### src/rtl/mem_stage_pkg.sv
// mem_stage_pkg: opcode constants, load/store size codes and FSM states shared by the memory stage.
package mem_stage_pkg;
  localparam logic [4:0] OP_LOAD  = 5'b00000;
  localparam logic [4:0] OP_STORE = 5'b01000;
  typedef enum logic [2:0] {
    F3_B  = 3'b000,
    F3_H  = 3'b001,
    F3_W  = 3'b010,
    F3_D  = 3'b011,
    F3_BU = 3'b100,
    F3_HU = 3'b101,
    F3_WU = 3'b110
  } funct3_e;
  typedef enum logic {IDLE, WAIT} state_e;
endpackage

### src/rtl/mem_lane_align.sv
// mem_lane_align: store lane steering, byte enables, load extraction/extension and access legality.
// Sub-word accesses only with MEM_STAGE_SUBWORD_EN; otherwise every access is full width.
module mem_lane_align
  import mem_stage_pkg::*;
#(
  parameter int DATA_W = 32,
  localparam int NB = DATA_W / 8,
  localparam int OFF_W = $clog2(NB)
) (
  input  logic [2:0]        funct3,
  input  logic [OFF_W-1:0]  offset,
  input  logic              is_store,
  input  logic [DATA_W-1:0] wdata,
  input  logic [DATA_W-1:0] rdata,
  output logic [DATA_W-1:0] wdata_lane,
  output logic [DATA_W-1:0] rdata_ext,
  output logic [NB-1:0]     be,
  output logic              legal
);
`ifdef MEM_STAGE_SUBWORD_EN
  localparam int IW = $clog2(DATA_W);
  funct3_e f3;
  logic legal_f3;
  logic sign;
  logic [DATA_W-1:0] shifted;
  assign f3 = funct3_e'(funct3);
  assign legal_f3 = is_store ? (f3 inside {F3_B, F3_H, F3_W} || (f3 == F3_D && DATA_W == 64))
                             : (f3 inside {F3_B, F3_H, F3_W, F3_BU, F3_HU} ||
                                (f3 inside {F3_WU, F3_D} && DATA_W == 64));
  assign shifted = rdata >> {offset, 3'b000};
  always_comb begin
    int sz;
    int bits;
    int off;
    sz = 1 << funct3[1:0];
    bits = 8 * sz;
    off = int'(offset);
    legal = legal_f3 && ((off & (sz - 1)) == 0);
    sign = !funct3[2] && shifted[IW'((bits > DATA_W ? DATA_W : bits) - 1)];
    for (int j = 0; j < DATA_W; j++) rdata_ext[j] = (j < bits) ? shifted[j] : sign;
    for (int i = 0; i < NB; i++) begin
      wdata_lane[8*i +: 8] = funct3[1:0] == 2'd0 ? wdata[7:0] :
                             funct3[1:0] == 2'd1 ? wdata[8*(i%2) +: 8] :
                             funct3[1:0] == 2'd2 ? wdata[8*(i%4) +: 8] : wdata[8*i +: 8];
      be[i] = is_store && legal && i >= off && i < off + sz;
    end
  end
`else
  logic unused_funct3;
  assign unused_funct3 = ^funct3;
  assign legal = offset == '0;
  assign wdata_lane = wdata;
  assign rdata_ext = rdata;
  assign be = is_store ? '1 : '0;
`endif
endmodule

### src/rtl/mem_stage.sv
// mem_stage: load/store/pass-through pipeline stage with a two-state memory handshake FSM.
// Define MEM_STAGE_SUBWORD_EN for byte/halfword/word accesses; default is full-width only.
module mem_stage
  import mem_stage_pkg::*;
#(
  parameter int DATA_W = 32,
  parameter int ADDR_W = 32,
  parameter int OP_W   = 5
) (
  input  logic                clk,
  input  logic                rst_n,
  input  logic                valid_i,
  input  logic [OP_W-1:0]     opcode_i,
  input  logic [2:0]          funct3_i,
  input  logic [ADDR_W-1:0]   addr_i,
  input  logic [DATA_W-1:0]   wdata_i,
  output logic                ready_o,
  output logic                mem_req_o,
  output logic                mem_we_o,
  output logic [ADDR_W-1:0]   mem_addr_o,
  output logic [DATA_W-1:0]   mem_wdata_o,
  output logic [DATA_W/8-1:0] mem_be_o,
  input  logic                mem_ready_i,
  input  logic [DATA_W-1:0]   mem_rdata_i,
  output logic                valid_o,
  output logic [OP_W-1:0]     opcode_o,
  output logic [DATA_W-1:0]   data_o,
  output logic                misalign_o
);
  localparam int NB = DATA_W / 8;
  localparam int OFF_W = $clog2(NB);
  state_e state, state_d;
  logic in_wait, is_load, is_store, is_mem, legal, hit, mem_req;
  logic valid_d, misalign_d;
  logic [OP_W-1:0] opcode_q, cur_op, opcode_d;
  logic [2:0] funct3_q, cur_f3;
  logic [ADDR_W-1:0] addr_q, cur_addr;
  logic [DATA_W-1:0] wdata_q, cur_wdata, rdata_ext, data_d;
  // While waiting, the access is replayed from the captured copy so upstream may change freely.
  assign in_wait = state == WAIT;
  assign cur_op = in_wait ? opcode_q : opcode_i;
  assign cur_f3 = in_wait ? funct3_q : funct3_i;
  assign cur_addr = in_wait ? addr_q : addr_i;
  assign cur_wdata = in_wait ? wdata_q : wdata_i;
  assign is_load = cur_op == OP_W'(OP_LOAD);
  assign is_store = cur_op == OP_W'(OP_STORE);
  assign is_mem = is_load || is_store;
  assign hit = is_mem && legal;
  mem_lane_align #(.DATA_W(DATA_W)) u_align (
    .funct3     (cur_f3),
    .offset     (cur_addr[OFF_W-1:0]),
    .is_store   (is_store),
    .wdata      (cur_wdata),
    .rdata      (mem_rdata_i),
    .wdata_lane (mem_wdata_o),
    .rdata_ext  (rdata_ext),
    .be         (mem_be_o),
    .legal      (legal)
  );
  assign mem_addr_o = {cur_addr[ADDR_W-1:OFF_W], {OFF_W{1'b0}}};
  assign mem_req_o = mem_req && rst_n;
  assign mem_we_o = mem_req_o && is_store;
  always_comb begin
    state_d = state;
    valid_d = 1'b0;
    opcode_d = opcode_o;
    data_d = data_o;
    misalign_d = 1'b0;
    mem_req = 1'b0;
    ready_o = 1'b0;
    if (in_wait) begin
      mem_req = 1'b1;
      if (mem_ready_i) begin
        state_d = IDLE;
        valid_d = 1'b1;
        opcode_d = opcode_q;
        data_d = is_load ? rdata_ext : '0;
      end
    end else begin
      ready_o = !(valid_i && hit && !mem_ready_i);
      if (valid_i) begin
        mem_req = hit;
        state_d = (hit && !mem_ready_i) ? WAIT : IDLE;
        if (!hit || mem_ready_i) begin
          valid_d = 1'b1;
          opcode_d = opcode_i;
          misalign_d = is_mem && !legal;
          data_d = !is_mem ? DATA_W'(addr_i) : (is_load && legal) ? rdata_ext : '0;
        end
      end
    end
  end
  always_ff @(posedge clk or negedge rst_n) begin
    if (!rst_n) begin
      state <= IDLE;
      valid_o <= 1'b0;
      opcode_o <= '0;
      data_o <= '0;
      misalign_o <= 1'b0;
      opcode_q <= '0;
      funct3_q <= 3'b000;
      addr_q <= '0;
      wdata_q <= '0;
    end else begin
      state <= state_d;
      valid_o <= valid_d;
      opcode_o <= opcode_d;
      data_o <= data_d;
      misalign_o <= misalign_d;
      if (!in_wait) begin
        opcode_q <= opcode_i;
        funct3_q <= funct3_i;
        addr_q <= addr_i;
        wdata_q <= wdata_i;
      end
    end
  end
endmodule

### config.mk
export PLATFORM = ihp-sg13g2
export DESIGN_NAME = mem_stage
export DESIGN_NICKNAME = d
export VERILOG_FILES = /design/src/rtl/mem_stage_pkg.sv /design/src/rtl/mem_lane_align.sv /design/src/rtl/mem_stage.sv
export SDC_FILE = /design/constraint.sdc
export NUM_CORES = 1
export LEC_CHECK = 0
export ABC_AREA = 1
export BUFFER_PORTS_ARGS = -buffer_cell sg13g2_buf_2
export CAP_MARGIN = 15
export CORE_ASPECT_RATIO = 0.75
export CORE_UTILIZATION = 55
export CTS_CLUSTER_DIAMETER = 40
export DETAILED_ROUTE_END_ITERATION = 10
export GPL_TIMING_DRIVEN = 0
export PLACE_DENSITY = 0.88
export SYNTH_ARGS = -nofsm -noshare
export SYNTH_HDL_FRONTEND = slang
export SYNTH_HIERARCHICAL = 1
export SYNTH_SLANG_ARGS = --single-unit
export TNS_END_PERCENT = 50
### constraint.sdc
create_clock -name clk -period 3.47 [get_ports clk]
set_clock_uncertainty 0.1 [all_clocks]
set_input_delay 0.347 -clock clk [delete_from_list [all_inputs] [get_ports clk]]
set_output_delay 0.347 -clock clk [all_outputs]
set_load 0.02 [all_outputs]
**Word-level counts from Yosys, hierarchy flattened**

Index checks and enable logic that the tools add are counted.

- Register bits after elaboration: 109
- Input port bits: 108
- Output and inout bits: 110
- Logic and storage cells: 58

- Equal/unequal tests: 2
- Mux-type cells: 29
- Reduce and logical (&&, ||, !) cells: 19

Operators by type and width:

| cell | count |
|---|---|
| 2-to-1 mux 32 bit | 9 |
| 2-to-1 mux 5 bit | 5 |
| 2-to-1 mux 1 bit | 14 |
| logical AND 1 bit | 8 |
| equality test 5 x 4 -> 1 bit, second input constant | 1 |
| logical NOT 5 bit | 1 |
| logical NOT 1 bit | 4 |
| 2-to-1 mux 4 bit | 1 |
| nonzero test 2 bit | 2 |
| AND reduction 3 bit | 1 |
| logical NOT 2 bit | 1 |
| logical OR 1 bit | 2 |
| inequality test 2 bit, second input constant | 1 |

**Logic depth before layout (Yosys ltp)**

Gate-level depths: netlist of the first run.

- Depth in word-level cells: 9
- Depth in mapped cells: 14
- Depth with buffers taken out: 11

**Hierarchy**

The synthesis of the first run kept the hierarchy.

Modules (own cells, without submodules):

| module | instances | cells an instance | area each (µm²) | seq. area each (µm²) |
|---|---|---|---|---|
| mem_stage | 1 | 562 | 9932.0 | 5486.7 |
| mem_lane_align | 1 | 69 | 504.4 | 0.0 |

**Worst setup path after synthesis of the first run**

OpenSTA, ideal clock, no wires.

- Path kind: register to output
- Start: register state (netlist: in_wait)
- End: output port mem_we_o
- Data arrival time: 1125 ps
- Data required time: 3023 ps
- Slack: 1898 ps
- Cell stages (with the launch flop): 10
- Path buffers: 3
- Cells stage by stage: dfrbpq_1 buf_8 buf_2 buf_1 a21o_1 nor2_2 inv_1 nor2_1 nor2_1 nor3_1

- Elaborated cells on any way between the ends: 11
- Classes of those cells: 1 x eq/ne; 4 x mux; 6 x reduce/logical

RTL lines:

| item | line | RTL |
|---|---|---|
| start: declaration | mem_stage.sv:32 | `state_e state, state_d;` |
| start signal: assignment | mem_stage.sv:105 | `state <= state_d;` |
| 2-to-1 mux 32 bit | -- |  |
| via cur_addr[0] | mem_stage.sv:37 | `logic [ADDR_W-1:0] addr_q, cur_addr;` |
| logical NOT 2 bit | mem_lane_align.sv:51 | `assign legal = offset == '0;` |
| via legal | mem_stage.sv:33 | `logic in_wait, is_load, is_store, is_mem, legal, hit, mem_req;` |
| logical AND 1 bit | mem_stage.sv:48 | `assign hit = is_mem && legal;` |
| 2-to-1 mux 1 bit | mem_stage.sv:81 | `if (valid_i) begin` |
| 2-to-1 mux 1 bit | mem_stage.sv:71 | `if (in_wait) begin` |
| logical AND 1 bit | mem_stage.sv:61 | `assign mem_req_o = mem_req && rst_n;` |
| logical AND 1 bit | mem_stage.sv:62 | `assign mem_we_o = mem_req_o && is_store;` |
| end: declaration | mem_stage.sv:19 | `output logic mem_we_o,` |

The timed path passes the listed nets, and every way through them passes these cells.

**Final worst setup path of the first run**

- Start: register state (netlist: in_wait)
- End: register data_o[27]

- Word-level cells in the longest chain between the ends: 8
- Elaborated cells on any way between the ends: 21
- Classes of those cells: 2 x eq/ne; 9 x mux; 10 x reduce/logical

Ends and longest elaborated chain:

| item | line | RTL |
|---|---|---|
| 2-to-1 mux 32 bit * | -- |  |
| via cur_addr[0] | mem_stage.sv:37 |  |
| logical NOT 2 bit * | mem_lane_align.sv:51 |  |
| via legal | mem_stage.sv:33 |  |
| logical AND 1 bit | mem_stage.sv:88 | `data_d = !is_mem ? DATA_W'(addr_i) : (is_load && legal) ? rdata_ext : '0;` |
| 2-to-1 mux 32 bit (2 in series) | mem_stage.sv:88 |  |
| 2-to-1 mux 32 bit | mem_stage.sv:84 | `if (!hit \|\| mem_ready_i) begin` |
| 2-to-1 mux 32 bit | mem_stage.sv:81 |  |
| 2-to-1 mux 32 bit | mem_stage.sv:71 |  |
| end signal: assignment | mem_stage.sv:108 | `data_o <= data_d;` |
| end: declaration | mem_stage.sv:27 | `output logic [DATA_W-1:0] data_o,` |

Mark *: on every way through the listed nets, which the timed path passes. The rest lies on a longest branch. The select of a mux whose other input is x is not followed.
A chain may end at the register's enable or synchronous reset.

==> flow_summary_export.csv, run 1 <==
group,metric,value,unit
global_route,gr-total-overflow,0,
layout,register_area,5340,um2
outcome,status,"finished with violations",
worst_setup_path,max_stage_delay,230,ps
worst_setup_path,crit_arrival,2550,ps
layout,area_growth,27.0,%
worst_setup_path,critical_path_class,"reg2reg",
worst_setup_path,startpoint_type,"register",
die,ios,218,
routing,num_vias,4865,
worst_setup_path,cp_top_family,"buffers and inverters",
worst_setup_path,cp_common_cell,"buf_1",
worst_setup_path,cp.required,3550,ps
sta,hold_viol_final,0,
die,rows,30,
die,dieArea,29500,um2
sta,relSlewSlack,89.2,%
global_route,grt.total_usage,11.1,%
clocking,numClockSinks,109,
outcome,violations,"max-fanout violations",
worst_setup_path,crit_slowest_cell,"buf_1",
power,p_leak,409,nW
place,port_buffers,180,
place,dp_hpwl,20.0,mm
power,p_per_area,245,nW/um2
synth,ys_warn_count,4,
sta,rsz0062_at_grt,"false",
die,core,17800,um2
place,gp_congestion,0.562,
routing,drc,0,
die,die_h,153,um
sta,drv_fanout,1,
clocking,cts_tree,"done",
layout,multi_input_area,3400,um2
sta,clock.fmax,0.404,GHz
routing,first_pass_iters,4,
worst_setup_path,worstSetupEndpointType,"register",
global_route,grt_start_max_net_pins,17,
clocking,cts_setup_buffers,0,
sta,report.final.slew_viol_count,0,
global_route,antenna_found_initial,0,
clocking,clk_latency,290,ps
synth,syn_area,10200,um2
sta,post-route-period-util,71.3,%
layout,final_nets,982,
layout,num_antenna_cells,0,
clocking,ctsRootBufferMaster,"buf_8",
global_route,grt_pass1_vias,5214,
layout,drive_above_1_share,33.3,%
routing,drtAntennaViolNets,0,
clocking,cts_buffer_depth,2,
sta,period_minus_slack,2480,ps
routing,routed_wl,24.4,mm
global_route,grt_pass1_wl,37.3,mm
min_path,hp-class,"in2reg",
synth,syn_avg_cell_area,16.4,um2
sta,setup_tns,0,ps
die,tap-cell-count,0,
worst_setup_path,crit_buf_inv,11,
clocking,cts_buffers,17,
job,drv_cap,0,
die,start_util,57.5,%
routing,vias_per_cell,5.56,
clocking,cts_resized,0,
layout,nFillCells,788,
routing,wl_per_cell,27.9,um
die,fp.dieW,193,um
power,power,0.00319,W
worst_setup_path,crit_chain,"buf_8 > inv_8 > buf_1 > buf_1 > buf_1 > nand2_1 > inv_1 > a21o_1 > nor2_2 > nand4_1 > buf_2 > nand2_2 > buf_8 > buf_1 > buf_8 > buf_1 > nand2_1 > nand2_2",
sta,setup_viol,0,
sta,worst_pin_slew,270,ps
clocking,holdBufCountCts,0,
clocking,cts_max_level,4,
synth,synthCells,625,
power,ir_drop,4660,uV
clocking,path_clk_slew,30,ps
worst_setup_path,cp_max_fo,8,
routing,drt_iter0_drc,246,
## registers in the layout (all words and copies together) (netlist names)
register and count:
in_wait 1, opcode_q 5, wdata_q 32, valid_o 1, misalign_o 1, opcode_o 5, data_o 32, addr_q 32
## metal layers
| metal | track usage, % | wire, um |
|---|---|---|
| Metal2 | 27.5 | 12800 |
| Metal4 | 0.105 | 831 |
| Metal5 | 0 | 10 |
| Metal3 | 17.8 | 10800 |
## cell usage in the layout, fill, tap and decap left out, drive strengths merged
| master | n |
|---|---|
| nand3 | 7 |
| nor3 | 2 |
| nor2b | 1 |
| tielo | 2 |
| nor2 | 7 |
| nand2 | 219 |
| a21o | 32 |
| mux2 | 32 |
| nor4 | 1 |
| inv | 41 |
| dfrbpq | 109 |
| nand4 | 33 |
| o21ai | 2 |
| buf | 383 |
| a21oi | 2 |
| nand2b | 2 |
## stage by stage
stage               area, um2  instances  setup slack (ps)  utilization, %  hold WS (ps)
detailed placement      12200        855              1060            68.7           184
floorplan               10200        626              1900               -           190
global route            13000        875               806            73.0          90.5
finish                  13000        875               995            73.0           112
global placement        11900        806              1080            66.7           175
CTS                     13000        875               988            73.0          91.5
## worst paths after layout
kind | from | end | slack [ps] | depth (start not counted)
worst max-delay path | in_wait$_DFF_PN0_ | data_o[27]$_DFFE_PN0P_ | 990 | 18
worst min-delay path | mem_ready_i | in_wait$_DFF_PN0_ | 110 | 2
worst max register to register | in_wait$_DFF_PN0_ | data_o[27]$_DFFE_PN0P_ | 990 | 18
worst min register to register | opcode_o[0]$_DFFE_PN0P_ | opcode_o[0]$_DFFE_PN0P_ | 190 | 2
max in group asynchronous | rst_n | addr_q[19]$_DFF_PN0_ | 2130 | 5
min in group asynchronous | rst_n | data_o[7]$_DFFE_PN0P_ | 320 | 2
## area by class of cell
cell class              count  area share (%)
flip-flops and latches    109            41.1
multi-input cells         340            26.2
repair buffers            229            15.3
plain buffers             137            9.73
clock buffers              17            5.77
inverters                  38            1.69
clock inverters             3           0.126
tie cells                   2           0.112
## power by group
part,total [W],switching [W],internal [W]
Sequential,0.00179,0.0000231,0.00176
Clock,0.00105,0.000354,0.000692
Combinational,0.000353,0.000199,0.000154
Total,0.00319,0.000575,0.00261
(Power assumes the default switching activity.)
==> run 2, diff against run 1 <==
--- a/config.mk
+++ b/config.mk
@@ -5,15 +5,15 @@
 export SDC_FILE = /design/constraint.sdc
 export NUM_CORES = 1
 export LEC_CHECK = 0
-export ABC_AREA = 1
+export ABC_AREA = 0
 export BUFFER_PORTS_ARGS = -buffer_cell sg13g2_buf_2
 export CAP_MARGIN = 15
 export CORE_ASPECT_RATIO = 0.75
-export CORE_UTILIZATION = 55
+export CORE_UTILIZATION = 50
 export CTS_CLUSTER_DIAMETER = 40
 export DETAILED_ROUTE_END_ITERATION = 10
 export GPL_TIMING_DRIVEN = 0
-export PLACE_DENSITY = 0.88
+export PLACE_DENSITY = 0.83
 export SYNTH_ARGS = -nofsm -noshare
 export SYNTH_HDL_FRONTEND = slang
 export SYNTH_HIERARCHICAL = 1
==> constraint.sdc (replaced) <==
create_clock -name clk -period 2.3 [get_ports clk]
set_clock_uncertainty 0.1 [all_clocks]
set_input_delay 0.23 -clock clk [delete_from_list [all_inputs] [get_ports clk]]
set_output_delay 0.23 -clock clk [all_outputs]
set_load 0.02 [all_outputs]
==> run 2 against run 1 <==
  * The run still ends with max-fanout violations unresolved
  * Sequential share of layout area rose by 4.2 points
  * Non-clock buffer count fell by 4
  * Global-route usage fell by 0.82 points
  * Worst hold slack got worse by 100 ps
  * Die area fell by 4.1%
  * Sequential power rose by 50%
  * Utilization fell by 4.9 points
  * Fmax rose by 17%
  * Synthesized area fell by 14%
  * Combinational power rose by 28%
  * Clock power rose by 51%
==> flow_summary_export.csv, run 2 <==
group,metric,value,unit
die,rows,30,
die,core,17300,um2
die,die_h,150,um
synth,syn_area,8820,um2
power,combPwrFrac,9.6,%
routing,metal2_length,11.0,mm
power,p_int,0.00391,W
place,port_buffers,180,
sta,setup_viol,0,
power,power,0.00473,W
power,p_leak,443,nW
power,seq_power_share,56.9,%
clocking,numClockSinks,109,
layout,postLayoutCoreUtil,68.2,%
worst_setup_path,crit_slowest_cell,"dfrbpq_1",
routing,routed_wl,21.5,mm
outcome,status,"finished with violations",
routing,vias_per_cell,5.55,
worst_setup_path,crit_chain,"buf_4 > buf_1 > buf_1 > buf_4 > a21o_1 > nor2_2 > nand2b_1 > o21ai_1 > buf_2 > buf_4 > buf_8 > buf_2 > a22oi_1 > o21ai_1",
clocking,cts_max_level,4,
routing,wl_per_cell,29.8,um
die,start_util,51.0,%
routing,drtAntennaViolNets,0,
power,p_clk_share,33.6,%
clocking,cts_buffer_depth,2,
worst_setup_path,cp.required,2340,ps
clocking,cts_tree,"done",
routing,num_vias,4005,
place,dp_hpwl,17.4,mm
global_route,grt_pass1_wl,32.4,mm
layout,final_nets,828,
sta,period_minus_slack,2120,ps
worst_setup_path,r2r_slack,180,ps
synth,synthCells,462,
worst_setup_path,cp_max_fo,8,
layout,final_cell_mix,"buf_2, buf_1, dfrbpq_1",
routing,routed-wl-metal4,365,um
die,ios,218,
power,switching_share,17.4,%
layout,layout_commonest_cell,"buf_2",
global_route,antenna_found_initial,0,
clocking,cts_buffers,17,
die,dieArea,28300,um2
worst_setup_path,max_stage_delay,240,ps
worst_setup_path,critical_path_class,"reg2reg",
routing,drt_iter0_drc,190,
sta,clock.fmax,0.472,GHz
worst_setup_path,startpoint_type,"register",
die,tap-cell-count,0,
routing,top_signal_layer_used,"Metal4",
routing,drc,0,
global_route,grt_pass1_vias,4370,
place,gp_congestion,0.601,
sta,post-route-period-util,92.1,%
sta,worst_pin_slew,245,ps
global_route,grt.total_usage,10.3,%
layout,stdcell_count,721,
layout,top_regs,"addr_q (32), data_o (32), wdata_q (32)",
sta,report.final.slew_viol_count,0,
sta,hold_viol_final,0,
sta,rsz0062_at_grt,"false",
power,p_sw,0.000821,W
worst_setup_path,worstSetupEndpointType,"register",
synth,syn_avg_cell_area,19.1,um2
clocking,path_clk_slew,30,ps
worst_setup_path,cp_common_cell,"buf_4",
clocking,ctsRootBufferMaster,"buf_8",
sta,drv_fanout,1,
layout,drive_above_1_share,29.1,%
sta,relSlewSlack,90.2,%
layout,area_growth,33.8,%
outcome,violations,"max-fanout violations",
clocking,clk_latency,300,ps
routing,first_pass_iters,4,
die,fp.dieW,188,um
worst_setup_path,crit_arrival,2160,ps
global_route,gr-total-overflow,0,
power,ir_drop,9720,uV
worst_setup_path,rr_worst_depth,14,
synth,ys_warn_count,4,
layout,num_antenna_cells,0,
global_route,grt_start_max_net_pins,17,
job,drv_cap,0,
routing,metal3_length,10.2,mm
min_path,hp-class,"in2reg",
power,p_per_area,401,nW/um2
place,dp_cells,684,
min_path,worst_hold_path.num_cells,3,
[run 2: per-stage QoR]
stage          TNS [ps]  setup WS, ps  hold WS (ps)  cell area (um2)
2_1_floorplan         0           652           186             8830
3_3_place_gp          0           127           200            10500
3_5_place_dp      -2150          -265           210            10800
4_1_cts               0          18.6        0.0924            11700
5_1_grt               0          21.8          5.61            11800
6_report              0           183          9.33            11800
[run 2: layout make-up]
| cell class | count | area (um2) |
|---|---|---|
| inverter | 35 | 191 |
| timing repair buffer | 239 | 2210 |
| tie | 2 | 14.5 |
| buffer | 123 | 936 |
| sequential | 109 | 5340 |
| clock inverter | 3 | 16.3 |
| multi-input combinational | 193 | 2340 |
| clock buffer | 17 | 749 |
| fill | 791 | 5510 |
[run 2: power groups by stage]
stage	Sequential (W)	Clock [W]	Combinational, W
after detailed placement	0.00271	0	0.000435
after floorplan	0.00274	0	0.000185
after global placement	0.00271	0	0.000409
final	0.00269	0.00159	0.000453
after global routing	0.00270	0.00168	0.000491
after CTS	0.00269	0.00161	0.000450
[run 2: timing repair]
action	4_1_cts	5_1_grt
hold buffers	12	2
endpoints found under the setup margin	29	37
resized for setup	5	2
pin swaps	1	2
setup buffers	1	3
hold endpoints to repair	12	2
[run 2: path summary, 6_finish.rpt]
kind	start	end
max	in_wait$_DFF_PN0_	data_o[21]$_DFFE_PN0P_
min	mem_rdata_i[31]	data_o[31]$_DFFE_PN0P_
max reg2reg	in_wait$_DFF_PN0_	data_o[21]$_DFFE_PN0P_
min reg2reg	addr_q[6]$_DFF_PN0_	addr_q[6]$_DFF_PN0_
max in group asynchronous	rst_n	addr_q[8]$_DFF_PN0_
min in group asynchronous	rst_n	wdata_q[30]$_DFF_PN0_
[run 2: per-layer routing]
metal   vias up  track usage [%]
Metal4        0           0.0988
Metal1     2053                -
Metal5        -                0
Metal3       72             16.8
Metal2     1880             25.4
[run 2: worst max-delay path: cells and delay by family (launching register included)]
family | cells | cell delay [ps]
DFF | 1 | 240
buffers and inverters | 8 | 960
and+or+nand+nor | 2 | 180
AOI/OAI and AO/OA | 4 | 480
==> run 3, diff against run 2 <==
--- a/config.mk
+++ b/config.mk
@@ -9,11 +9,11 @@
 export BUFFER_PORTS_ARGS = -buffer_cell sg13g2_buf_2
 export CAP_MARGIN = 15
 export CORE_ASPECT_RATIO = 0.75
-export CORE_UTILIZATION = 50
+export CORE_UTILIZATION = 30
 export CTS_CLUSTER_DIAMETER = 40
 export DETAILED_ROUTE_END_ITERATION = 10
 export GPL_TIMING_DRIVEN = 0
-export PLACE_DENSITY = 0.83
+export PLACE_DENSITY = 0.54
 export SYNTH_ARGS = -nofsm -noshare
 export SYNTH_HDL_FRONTEND = slang
 export SYNTH_HIERARCHICAL = 1
==> run 3 against run 2 <==
  * Combinational power increased by 4.4%
  * Critical path depth decreased by 3
  * Worst hold slack improved by 10 ps
  * The flow still finishes with violations (max-fanout violations)
  * Global-route usage decreased by 3.3 points
  * Non-clock buffer count increased by 18
  * Wire length increased by 5.8%
  * Final cell count increased by 2.5%
  * Count of clock-buffer cells in the layout unchanged
  * Sequential power about the same
  * Register-to-register slack improved by 80 ps
  * Via count decreased by 1.6%
  * Worst setup slack improved by 27 ps
==> flow_summary_export.csv, run 3 (synthesized netlist as in run 2, its figures left out) <==
group,metric,value,unit
layout,design_area,12100,um2
clocking,cts_buffers,17,
place,port_buffers,180,
power,power,0.00474,W
place,place_ws,-296,ps
layout,drive_above_1_share,29.4,%
power,p_sw,0.000815,W
worst_setup_path,crit_arrival,1760,ps
sta,clock.fmax,0.478,GHz
clocking,ctsRootBufferMaster,"buf_8",
routing,wl_per_cell,30.8,um
routing,num_vias,3939,
layout,final_cell_mix,"buf_2, buf_1, dfrbpq_1",
routing,drtAntennaViolNets,0,
die,fp.dieW,233,um
global_route,grt.total_usage,7.03,%
clocking,cts_buffer_depth,2,
power,ir_drop,6450,uV
die,rows,38,
worst_setup_path,startpoint_type,"register",
routing,metal3_length,11.4,mm
sta,setup_ws,210,ps
sta,relSlewSlack,90.1,%
die,tap-cell-count,0,
routing,routed_wl,22.8,mm
global_route,gr-total-overflow,0,
die,start_util,31.1,%
routing,vias_per_cell,5.33,
global_route,antenna_found_initial,0,
job,drv_cap,0,
sta,setup_viol,0,
clocking,numClockSinks,109,
power,switching_share,17.2,%
routing,first_pass_iters,4,
worst_setup_path,worstSetupEndpointType,"output port",
place,gp_congestion,0.590,
power,p_per_area,391,nW/um2
power,p_leak,1100,nW
sta,rsz0062_at_grt,"false",
place,dp_cells,683,
routing,drc,0,
layout,top_regs,"addr_q (32), data_o (32), wdata_q (32)",
sta,post-route-period-util,90.9,%
global_route,grt_start_max_net_pins,17,
die,die_h,184,um
worst_setup_path,critical_path_class,"reg2out",
worst_setup_path,cp_max_fo,8,
sta,report.final.slew_viol_count,0,
power,p_int,0.00393,W
clocking,path_clk_slew,30,ps
layout,area_growth,37.6,%
place,dpl_cell_area,10800,um2
die,ios,218,
sta,hold_viol_final,0,
die,core,28300,um2
layout,layout_commonest_cell,"buf_2",
die,dieArea,42800,um2
sta,period_minus_slack,2090,ps
outcome,status,"finished with violations",
routing,metal2_length,11.2,mm
routing,routed-wl-metal4,181,um
power,p_clk_share,33.4,%
clocking,cts_tree,"done",
routing,drt_iter0_drc,161,
sta,drv_fanout,1,
layout,num_antenna_cells,0,
clocking,cts_max_level,4,
place,dp_hpwl,18.8,mm
global_route,grt_pass1_wl,33.3,mm
power,seq_power_share,56.6,%
routing,top_signal_layer_used,"Metal4",
global_route,grt_pass1_vias,4476,
worst_setup_path,cp.required,1970,ps
outcome,violations,"max-fanout violations",
layout,final_nets,846,
min_path,hp-class,"in2reg",
power,combPwrFrac,10.0,%
sta,worst_pin_slew,248,ps
clocking,clk_latency,300,ps
layout,stdcell_count,739,
-- run 3: cell types whose count changed in the layout (fill, tap and decap cells not counted) --
cell	previous run	this run
buf_1	156	148
dfrbpq_1	109	108
dfrbpq_2	0	1
buf_8	3	4
buf_2	187	192
dlygate4sd3_1	14	34
-- run 3: timing repair --
action | 4_1_cts | 5_1_grt
hold endpoints to repair | 27 | 7
pin swaps | 0 | 2
setup buffers | 1 | 1
cloned | 0 | 0
gates resized for setup | 5 | 11
setup endpoints to repair | 38 | 42
hold buffers | 27 | 7
-- run 3: final cells by class --
type / count / area [um2]
fillers: 1714 / 16200
clock inverters: 3 / 16.3
clock buffers: 17 / 749
repair buffers: 256 / 2540
multi-input cells: 193 / 2340
flip-flops and latches: 109 / 5340
plain buffers: 124 / 947
tie cells: 2 / 14.5
inverters: 35 / 191
-- run 3: metrics by stage --
stage	setup TNS, ps	util (%)	hold slack, ps
2_1_floorplan	0	-	186
3_3_place_gp	0	36.9	203
3_5_place_dp	-2830	37.9	209
4_1_cts	0	42.3	0.0605
5_1_grt	0	42.8	0.195
6_report	0	42.8	19.6
-- run 3: path summary, 6_finish.rpt --
| path | startpoint | end | slack, ps | cells after the start |
|---|---|---|---|---|
| min in group asynchronous | rst_n | opcode_o[3]$_DFFE_PN0P_ | 210 | 2 |
| max in group asynchronous | rst_n | data_o[24]$_DFFE_PN0P_ | 1180 | 5 |
| worst max-delay path | in_wait$_DFF_PN0_ | mem_we_o | 210 | 11 |
| worst min-delay path | mem_rdata_i[9] | data_o[9]$_DFFE_PN0P_ | 20 | 3 |
| worst max register to register | in_wait$_DFF_PN0_ | data_o[15]$_DFFE_PN0P_ | 260 | 14 |
| worst min register to register | addr_q[27]$_DFF_PN0_ | addr_q[27]$_DFF_PN0_ | 210 | 1 |
-- run 3: power by group through the flow --
| stage | Clock, W | Combinational, W | Sequential, W |
|---|---|---|---|
| 6_report | 0.00158 | 0.000473 | 0.00269 |
| 5_1_grt | 0.00169 | 0.000515 | 0.00269 |
| 4_1_cts | 0.00163 | 0.000471 | 0.00269 |
| 3_5_place_dp | 0 | 0.000440 | 0.00271 |
| 3_3_place_gp | 0 | 0.000421 | 0.00271 |
| 2_1_floorplan | 0 | 0.000185 | 0.00274 |
-- run 3: per-layer routing --
metal   GRT usage (%)  up-vias
Metal1              -     2087
Metal2           15.4     1819
Metal3           12.9       33
Metal4         0.0309        0
Metal5              0        -
-- run 3: critical path: stages, from the launching register on --
cell and delay [ps]:
dfrbpq_2 200, buf_2 100, buf_4 110, buf_1 110, buf_2 110, buf_4 100
a21o_1 120, nor2_2 100, buf_1 100, a21o_1 120, and4_1 160, buf_2 120
